--- config.mk ---
export PLATFORM = asap7
export DESIGN_NAME = vm_result_decoder
export DESIGN_NICKNAME = d
export VERILOG_FILES = /design/src/rtl/vm_result_decoder.sv
export SDC_FILE = /design/constraint.sdc
export NUM_CORES = 1
export LEC_CHECK = 0
export BUFFER_PORTS_ARGS = -buffer_cell BUFx3_ASAP7_75t_R
export CORE_MARGIN = 0.5
export CORE_UTILIZATION = 35
export CORNER = TC
export CTS_BUF_LIST = BUFx8_ASAP7_75t_R
export CTS_CLUSTER_SIZE = 30
export DETAILED_ROUTE_END_ITERATION = 8
export GPL_TIMING_DRIVEN = 0
export PLACE_DENSITY_LB_ADDON = 0.05
export SKIP_LAST_GASP = 1
export SLEW_MARGIN = 25
export SYNTH_ARGS = -nofsm -noshare
export SYNTH_HDL_FRONTEND = slang
export SYNTH_SLANG_ARGS = --single-unit
--- constraint.sdc ---
# times in ps, capacitances in fF
create_clock -name clk -period 1520 [get_ports clk]
set_input_delay 76 -clock clk [delete_from_list [all_inputs] [get_ports clk]]
set_output_delay 76 -clock clk [all_outputs]
set_load 2 [all_outputs]
--- src/rtl/vm_result_decoder.sv ---
// Result-burst decoder for the vending machine.
// Collects one NUM_ITEMS-beat burst into staging registers, then loads a
// registered record (item, change coins, change total, sold counts) that is
// handed downstream over a valid/ready handshake. Malformed bursts and
// records that arrive while the output is still occupied are reported with
// one-cycle error pulses.
module vm_result_decoder #(
  parameter int NUM_ITEMS = 6,
  parameter int NUM_W     = 6,
  parameter int RES_W     = 4
) (
  input  logic                       clk,
  input  logic                       rst,
  input  logic                       in_valid,
  input  logic [RES_W-1:0]           in_result,
  input  logic [NUM_W-1:0]           in_num,
  input  logic                       out_ready,
  output logic                       out_valid,
  output logic [2:0]                 out_item,
  output logic [RES_W-1:0]           out_c50,
  output logic [RES_W-1:0]           out_c20,
  output logic [RES_W-1:0]           out_c10,
  output logic [RES_W-1:0]           out_c5,
  output logic [RES_W-1:0]           out_c1,
  output logic [10:0]                out_change,
  output logic [NUM_ITEMS*NUM_W-1:0] out_sold,
  output logic                       err_frame,
  output logic                       err_overrun
);

  localparam int LAST = NUM_ITEMS - 1;
  localparam int CNT_W = $clog2(NUM_ITEMS);
  localparam logic [CNT_W-1:0] LAST_BEAT = CNT_W'(LAST);
  localparam logic [RES_W-1:0] MAX_ITEM  = RES_W'(NUM_ITEMS);

  typedef enum logic {S_IDLE, S_BEAT} state_t;

  state_t           state_q, state_d;
  logic [CNT_W-1:0] cnt_q, cnt_d;
  logic             capture, complete, gap;

  // Staging for beats 0..LAST-1; the last beat is consumed straight from the inputs.
  logic [RES_W-1:0] res_p0 [LAST];
  logic [NUM_W-1:0] num_p0 [LAST];

  logic                       bad_item, load, overrun, frame;
  logic [NUM_ITEMS*NUM_W-1:0] sold_d;

  // Change total from coin counts using shift-add weights (50=32+16+2, 20=16+4, 10=8+2, 5=4+1).
  function automatic logic [10:0] change_sum(
    input logic [RES_W-1:0] c50,
    input logic [RES_W-1:0] c20,
    input logic [RES_W-1:0] c10,
    input logic [RES_W-1:0] c5,
    input logic [RES_W-1:0] c1
  );
    logic [10:0] a50, a20, a10, a5, a1;
    a50 = 11'(c50);
    a20 = 11'(c20);
    a10 = 11'(c10);
    a5  = 11'(c5);
    a1  = 11'(c1);
    return (a50 << 5) + (a50 << 4) + (a50 << 1)
         + (a20 << 4) + (a20 << 2)
         + (a10 << 3) + (a10 << 1)
         + (a5 << 2) + a5
         + a1;
  endfunction

  // Collector state and beat counter register.
  always_ff @(posedge clk) begin
    if (rst) begin
      state_q <= S_IDLE;
      cnt_q   <= '0;
    end else begin
      state_q <= state_d;
      cnt_q   <= cnt_d;
    end
  end

  // Collector next state: capture beats, detect completion and mid-burst gaps.
  always_comb begin
    state_d  = state_q;
    cnt_d    = cnt_q;
    capture  = 1'b0;
    complete = 1'b0;
    gap      = 1'b0;
    case (state_q)
      S_IDLE: begin
        if (in_valid) begin
          capture = 1'b1;
          state_d = S_BEAT;
          cnt_d   = CNT_W'(1);
        end
      end
      S_BEAT: begin
        if (in_valid) begin
          capture = 1'b1;
          if (cnt_q == LAST_BEAT) begin
            complete = 1'b1;
            state_d  = S_IDLE;
            cnt_d    = '0;
          end else begin
            cnt_d = cnt_q + 1'b1;
          end
        end else begin
          gap     = 1'b1;
          state_d = S_IDLE;
          cnt_d   = '0;
        end
      end
      default: begin
        state_d = S_IDLE;
        cnt_d   = '0;
      end
    endcase
  end

  // Staging capture; a gap throws away the partial burst.
  always_ff @(posedge clk) begin
    if (rst || gap) begin
      for (int i = 0; i < LAST; i++) begin
        res_p0[i] <= '0;
        num_p0[i] <= '0;
      end
    end else if (capture && cnt_q != LAST_BEAT) begin
      res_p0[cnt_q] <= in_result;
      num_p0[cnt_q] <= in_num;
    end
  end

  // Completion decisions and sold-count packing (last beat taken from inputs).
  always_comb begin
    bad_item = res_p0[0] > MAX_ITEM;
    load     = complete && !bad_item && (!out_valid || out_ready);
    overrun  = complete && !bad_item && out_valid && !out_ready;
    frame    = gap || (complete && bad_item);
    sold_d   = '0;
    for (int i = 0; i < LAST; i++) begin
      sold_d[i*NUM_W +: NUM_W] = num_p0[i];
    end
    sold_d[LAST*NUM_W +: NUM_W] = in_num;
  end

  // ---- output record stage ----
  // Record register, handshake and error pulses; a load wins over a consume.
  always_ff @(posedge clk) begin
    if (rst) begin
      out_valid   <= 1'b0;
      out_item    <= '0;
      out_c50     <= '0;
      out_c20     <= '0;
      out_c10     <= '0;
      out_c5      <= '0;
      out_c1      <= '0;
      out_change  <= '0;
      out_sold    <= '0;
      err_frame   <= 1'b0;
      err_overrun <= 1'b0;
    end else begin
      err_frame   <= frame;
      err_overrun <= overrun;
      if (load) begin
        out_valid  <= 1'b1;
        out_item   <= res_p0[0][2:0];
        out_c50    <= res_p0[1];
        out_c20    <= res_p0[2];
        out_c10    <= res_p0[3];
        out_c5     <= res_p0[4];
        out_c1     <= in_result;
        out_change <= change_sum(res_p0[1], res_p0[2], res_p0[3], res_p0[4], in_result);
        out_sold   <= sold_d;
      end else if (out_valid && out_ready) begin
        out_valid <= 1'b0;
      end
    end
  end

endmodule

======== After elaboration in Yosys (flattened, before gate mapping) ========
Memory sizes are Yosys's and may differ from the RTL's. A register that Yosys moved wholly into a read port is not among the register bits.
Index checks and enable logic that the tools add are counted.
cells by class
  add/subtract/negate cells ............... 10
  magnitude comparators ................... 1
  bitwise logic cells ..................... 1
  reductions and logical operators ........ 16
  mux-type cells .......................... 26
  eq/ne operators ......................... 3
operators with widths
  cell                                                count
  adder 11 x 4 -> 11 bit                              2
  adder 11 x 6 -> 11 bit                              2
  two-way mux 1 bit                                   17
  two-way mux 3 bit                                   5
  adder 10 x 5 -> 11 bit                              1
  adder 11 x 5 -> 11 bit                              1
  adder 11 x 7 -> 11 bit                              1
  adder 11 x 8 -> 11 bit                              1
  adder 9 x 8 -> 10 bit                               1
  logical AND 1 bit                                   7
  two-way mux 6 bit                                   1
  case mux 3 bit (2 select lines)                     1
  OR reduction 6 bit                                  1
  > comparator 4 x 3 -> 1 bit, second input constant  1
  two-way mux 4 bit                                   1
  OR reduction 4 bit                                  1
  adder 3 x 1 -> 3 bit, second input constant         1
  equality test 3 bit, second input constant          1
  logical NOT 1 bit                                   3
  logical OR 1 bit                                    3
  != test 3 bit, second input constant                1
  != test 2 bit, second input constant                1
  case mux 1 bit (2 select lines)                     1
  nonzero test 2 bit                                  1
  NOT 1 bit                                           1
storage, ports and cells
  output and inout port bits .............. 73
  bits in writable memories ............... 50
  bits of input ports ..................... 14
  bits in registers ....................... 77
  memories ................................ 2
memories
  name    words  width  read ports  clocked after Yosys merged registers in  wr ports  RTL line  text
  num_p0  5      6      5           5                                        5         44        logic [NUM_W-1:0] num_p0 [LAST];
  res_p0  5      4      5           0                                        5         43        logic [RES_W-1:0] res_p0 [LAST];

======== Logic depth before layout (Yosys ltp) ========
Gate-level depths: netlist of the first run.
  depth after elaboration ................. 9
  depth in mapped cells ................... 14
  mapped depth without buffers ............ 14

======== Worst setup path before layout of the first run ========
No wires, ideal clock.
  path type ............................... register to register
  start ................................... memory res_p0[3][1]
  end ..................................... register out_change[8]
  buffers on the path ..................... 0
  stages on the path, launching flop included .. 12
  arrival time ............................ 543.6 ps
  path slack .............................. 970.7 ps
  setup time .............................. 5.7 ps
  path through ............................ DFFHQNx1 > INVx1 > FAx1 > FAx1 > FAx1 > FAx1 > AND2x2 > FAx1 > MAJx2 > MAJx2 > XNOR2x2 > OA21x2
RTL lines
  element               RTL line  text
  start, declared       43
  end signal, assigned  171       out_change <= change_sum(res_p0[1], res_p0[2], res_p0[3], res_p0[4], in_result);
  end, declared         25        output logic [10:0] out_change,

==> impl_metrics.yaml, run 1 <==
cts:
  cts_hold_buf: 0
  cts_setup_buffers: 0
  cts_buffer_depth: 2
  cts_tree: "built"
  clkTransAtPathRegs_ps: 17
  htree_levels: 4
  cts_buffers: 17
  insertion_delay_ps: 64
  cts-resized-gates: 0
  cts_sinks: 127
  root_buffer: "BUFx8"
worst_setup_path:
  critPathKind: "flop to flop"
  startpoint_type: "flop"
  cp_data_required_time_ps: 1578
  worstPathMaxFanout: 3
  endpoint_kind: "flop"
  worstPathArrival_ps: 659
floorplanning:
  ios: 87
  die_y_um: 16.75
  start_util: 0.3539
  rows: 58
  die_w_um: 16.75
  dieArea_um2: 280.5
  core_area_um2: 245.2
timing:
  slew_headroom: 0.6112
  rsz0062_at_grt: "false"
  maxSlewViolCount: 0
  fin_crit_sh: 0.3955
  max_freq_mhz: 1663
  finalCriticalPeriod_ps: 601.2
  tightest_slew_ps: 124.4
  hold_viol: 0
  finalSetupViolations: 0
  setup_tns_ps: 0
  fin_skew_ps: 4.709
power:
  p_int_uw: 148.3
  irDropWorstVdd_v: 0.0005465
  leakagePower_uw: 0.1084
  p_total_uw: 201.5
  p_seq_frac: 0.503
  power_frac_comb: 0.062
  p_sw_frac: 0.2636
  clkPwrFrac: 0.435
  power.density_nw_per_um2: 1967
  switching_power_uw: 53.11
global_route:
  grt.total_usage: 0.08911
  grt_pass1_vias: 5827
  gr-total-overflow: 0
  grt_pass1_wl_um: 3095
  grt_max_degree: 17
route:
  wl_per_cell_um: 2.190
  antenna_left: 0
  vias_per_cell: 6.668
  wl_m2_um: 872
  drtPass1Iterations: 4
  m4WireLength_um: 122
  dr_wl_m3_um: 973
  drc: 0
  drt_iter0_markers: 130
  wirelength_um: 2030
  vias: 6181
final_layout:
  seq_area_um2: 37.03
  fillers: 1311
  drive_gt1_frac: 0.3527
  multi_input_area_um2: 39.93
  area_delta_synth_final_pct: 18.04
  mostFrequentLayoutCells: "INVx1, DFFHQNx1, BUFx3"
  fin_nets: 835
  final_common_cell: "INVx1"
  diodes: 0
  fin_util: 0.4178
  fin_cells: 927
synth:
  synth_nets: 730
  ys_seq_elements: 127
  yosysSeqAreaShare: 0.4267
  ys_warn_count: 2
  syn_inst: 693
  yosys.cell_types.count: 33
  synth_area_um2: 86.80
  avgSynthCellArea_um2: 0.1252
place:
  gp_congestion: 0.5502
  post-place-cells: 895
  hpwl_um: 1485
  numPortBuffers: 86
job:
  drv_cap: 0
run_status:
  status: "complete, no violations"
min_path:
  hold_class: "input port to flop"
==> power groups by stage <==
stage / sequential [µW] / combinational [µW] / clock (µW)
global route: 101 / 13.0 / 91.6
global placement: 105 / 12.3 / 0
detailed placement: 105 / 12.4 / 0
CTS: 101 / 12.5 / 88.6
floorplan: 105 / 9.02 / 0
finish: 101 / 12.4 / 87.7
==> layout make-up <==
type / count / share of cell area
Timing Repair Buffer: 86 / 0.07343
Multi-Input combinational cell: 375 / 0.3898
Clock buffer: 17 / 0.02903
Inverter: 146 / 0.06290
Tap cell: 116 / 0.03302
Sequential cell: 127 / 0.3615
Buffer: 45 / 0.03302
Clock inverter: 15 / 0.01736
==> cell usage after synthesis <==
cell      instances  area [µm²]
XOR2x2            3      0.4811
FAx1             23       4.695
BUFx3             2      0.1750
OR2x2            14       1.225
DFFHQNx1        127       37.03
INVx2             2      0.1166
XNOR2x2           7       1.123
AO32x1            4      0.4666
AOI22x1           1      0.1458
XNOR2x1           3      0.5249
NAND2x1          57       4.986
MAJx2             6      0.7873
INVx3             1     0.07290
BUFx2            42       3.062
AO22x1            1      0.1312
NAND3x1           3      0.4811
OAI22x1           1      0.1458
AND3x1           50       4.374
AND2x2           10      0.8748
OA211x2          66       7.698
BUFx6f            1      0.1458
OAI21x1           1      0.1166
AND5x1            1      0.1166
OR3x1            28       2.449
AND4x1            2      0.2041
AO21x1           57       4.986
AOI211x1          2      0.3499
OA21x2           13       1.327
NOR2x1           15       1.312
AOI21x1           2      0.2333
INVx1           143       6.255
AO31x2            1      0.2333
OR5x1             4      0.4666
==> kinds of logic (layout without fill, tap and decap cells) <==
| kind of cell | after synthesis | count (layout) | share of synthesized area |
|---|---|---|---|
| xor gates and xnor gates | 13 | 13 | 0.02453 |
| AOI/OAI and AO/OA | 149 | 149 | 0.1824 |
| and+or+nand+nor | 184 | 184 | 0.1900 |
| buffers and inverters | 191 | 309 | 0.1132 |
| DFF | 127 | 127 | 0.4267 |
| adders and majority gates | 29 | 29 | 0.06316 |
==> metrics by stage <==
| stage | instance area (µm²) | hold WS (ps) | setup slack (ps) |
|---|---|---|---|
| 6_report | 102.5 | 40.78 | 918.8 |
| 2_1_floorplan | 86.79 | 61.35 | 970.7 |
| 3_5_place_dp | 97.70 | 65.17 | 916.6 |
| 5_1_grt | 102.5 | 38.87 | 885.7 |
| 4_1_cts | 102.5 | 38.93 | 912.8 |
| 3_3_place_gp | 97.70 | 63.56 | 917.3 |
==> worst max-delay path, cell delays in order (launching register included) <==
cell	delay [ps]
DFFHQNx1	62
INVx1	29
FAx1	72
FAx1	78
FAx1	73
FAx1	89
AND2x2	42
FAx1	31
MAJx2	35
MAJx2	24
XNOR2x2	34
OA21x2	24
==> registers in the layout, summed over array words and instances (netlist names) <==
signal and flops:
out_sold 36, num_p0 30, res_p0 20, out_change 11, out_c10 4, out_c1 4
out_c20 4, out_c50 4, out_c5 4, cnt_q 3, out_item 3, err_frame 1
err_overrun 1, out_valid 1, state_q 1
==> worst paths after layout <==
| path | from | end | slack, ps | cells after the start |
|---|---|---|---|---|
| max | res_p0[3][1] | out_change[8] | 919 | 11 |
| min | out_ready | err_overrun | 41 | 3 |
| max reg2reg | res_p0[3][1] | out_change[8] | 919 | 11 |
| min reg2reg | out_change[7] | out_change[7] | 65 | 2 |
==> routing by layer <==
layer,GRT usage,up-vias,part of all wire
M4,0.02353,81,0.060
M5,0.02461,0,0.031
M6,0,0,0
M1,-,2394,-
M2,0.2139,3426,0.43
M3,0.1745,280,0.48
M7,0,-,0
Note: power is estimated with default switching activity, not from simulation.
==> run 2, diff against run 1 <==
==> constraint.sdc (replaced) <==
# times in ps, capacitances in fF
create_clock -name clk -period 560 [get_ports clk]
set_input_delay 28 -clock clk [delete_from_list [all_inputs] [get_ports clk]]
set_output_delay 28 -clock clk [all_outputs]
set_load 2 [all_outputs]
==> run 2 against run 1 <==
Setup slack got worse by 910 ps. Total power increased to 2.7 times the previous value. Fmax increased by 8.5%. Highest routed layer unchanged. Critical path depth unchanged. First-iteration DRC count rose by 3.1%. Cell area is 2.1% higher.
==> impl_metrics.yaml, run 2 (same netlist as run 1, synthesis figures left out) <==
power:
  power.density_nw_per_um2: 5247
  p_total_uw: 548.7
  leakagePower_uw: 0.1121
  irDropWorstVdd_v: 0.001650
floorplanning:
  dieArea_um2: 280.5
  rows: 58
  die_w_um: 16.75
  ios: 87
  core_area_um2: 245.2
  start_util: 0.3539
  die_y_um: 16.75
cts:
  htree_levels: 4
  clkTransAtPathRegs_ps: 17
  cts_tree: "built"
  insertion_delay_ps: 64
  root_buffer: "BUFx8"
  cts_buffers: 17
  cts_sinks: 127
  cts_buffer_depth: 2
timing:
  fin_skew_ps: 5.352
  hold_ws_ps: 7.916
  finalCriticalPeriod_ps: 554.1
  slew_headroom: 0.6331
  tightest_slew_ps: 117.4
  max_freq_mhz: 1805
  hold_viol: 0
  rsz0062_at_grt: "true"
  finalSetupViolations: 0
  maxSlewViolCount: 0
  fin_crit_sh: 0.9895
final_layout:
  top_regs: "out_sold: 36 flops, num_p0: 30 flops, res_p0: 20 flops"
  fin_cells: 952
  diodes: 0
  area_delta_synth_final_pct: 20.48
  drive_gt1_frac: 0.3756
  seq_area_um2: 37.03
  multi_input_area_um2: 39.93
  fillers: 1319
  final_cell_area_um2: 104.6
  final_common_cell: "INVx1"
  top_register: "out_sold"
  largest_reg_flops: 36
  fin_nets: 860
  fin_util: 0.4264
  mostFrequentLayoutCells: "INVx1, DFFHQNx1, BUFx3"
run_status:
  status: "complete, no violations"
route:
  drt_iter0_markers: 134
  vias_per_cell: 6.578
  drc: 0
  wl_m2_um: 865
  antenna_left: 0
  drtPass1Iterations: 4
  wl_per_cell_um: 2.155
  wirelength_um: 2052
  dr_wl_m3_um: 992
  m4WireLength_um: 135
  vias: 6262
place:
  post-place-cells: 895
  placedInstanceArea_um2: 97.70
  gp_congestion: 0.5502
  hpwl_um: 1485
  numPortBuffers: 86
worst_setup_path:
  worstPathMaxFanout: 3
  worstPathArrival_ps: 612
  startpoint_type: "flop"
  cp_data_required_time_ps: 618
  critPathKind: "flop to flop"
  endpoint_kind: "flop"
global_route:
  grt_pass1_wl_um: 3143
  grt_pass1_vias: 5932
  gr-total-overflow: 0
  grt_max_degree: 17
  grt.total_usage: 0.09050
min_path:
  hold_class: "input port to flop"
job:
  drv_cap: 0
==> run 2: cell count changes in the layout (fill, tap and decap cells not counted) <==
cell	delta
BUFx6f	+1
INVx1	-3
INVx2	+3
BUFx2	+12
BUFx3	+12
==> run 2: report_power, final <==
| group | internal (µW) | leakage, µW | total (µW) | switching (µW) |
|---|---|---|---|---|
| logic | 14.7 | 0.0786 | 35.7 | 20.8 |
| clock network | 116 | 0.00567 | 238 | 122 |
| registers | 273 | 0.0279 | 275 | 2.23 |
| total | 404 | 0.112 | 549 | 145 |
==> run 2: critical path, cell delays in order, from the launching register on <==
cell and delay, ps:
DFFHQNx1 59, INVx2 19, FAx1 59, FAx1 72, FAx1 75, FAx1 84
AND2x2 37, FAx1 27, MAJx2 34, MAJx2 24, XNOR2x2 34, OA21x2 24
==> run 2: metal layers <==
| metal | track usage | up-vias | share of wire |
|---|---|---|---|
| M2 | 0.2176 | 3445 | 0.42 |
| M5 | 0.02432 | 0 | 0.029 |
| M3 | 0.1789 | 296 | 0.48 |
| M4 | 0.02200 | 77 | 0.066 |
| M6 | 0 | 0 | 0 |
| M7 | 0 | - | 0 |
| M1 | - | 2444 | - |
==> run 2: path summary, 6_finish.rpt <==
| check | start | end | slack (ps) | cells past startpoint |
|---|---|---|---|---|
| hold reg to reg | out_change[7] | out_change[7] | 65 | 2 |
| hold / removal | out_ready | err_overrun | 8 | 4 |
| setup reg to reg | res_p0[3][1] | out_change[8] | 6 | 11 |
| setup / recovery | res_p0[3][1] | out_change[8] | 6 | 11 |
==> run 2: area by class of cell <==
cell class,instances,share of cell area
Tap cell,116,0.03235
Buffer,45,0.03235
Multi-Input combinational cell,375,0.3819
Timing Repair Buffer,111,0.09175
Clock inverter,15,0.01701
Sequential cell,127,0.3542
Inverter,146,0.06205
Clock buffer,17,0.02844
==> run 2: per-stage QoR <==
step	setup WS [ps]	setup TNS, ps
detailed placement	-43.38	-160.5
floorplan	10.72	0
finish	5.895	0
global route	-22.97	-62.23
global placement	-42.66	-155.9
CTS	-5.943	-10.29
==> run 2: timing repair <==
action | 4_1_cts | 5_1_grt
hold buffers | 12 | 0
gates resized for setup | 3 | 0
setup buffers | 9 | 4
pin swaps | 11 | 7
setup endpoints to repair | 6 | 6
endpoints found under the hold margin | 50 | 0
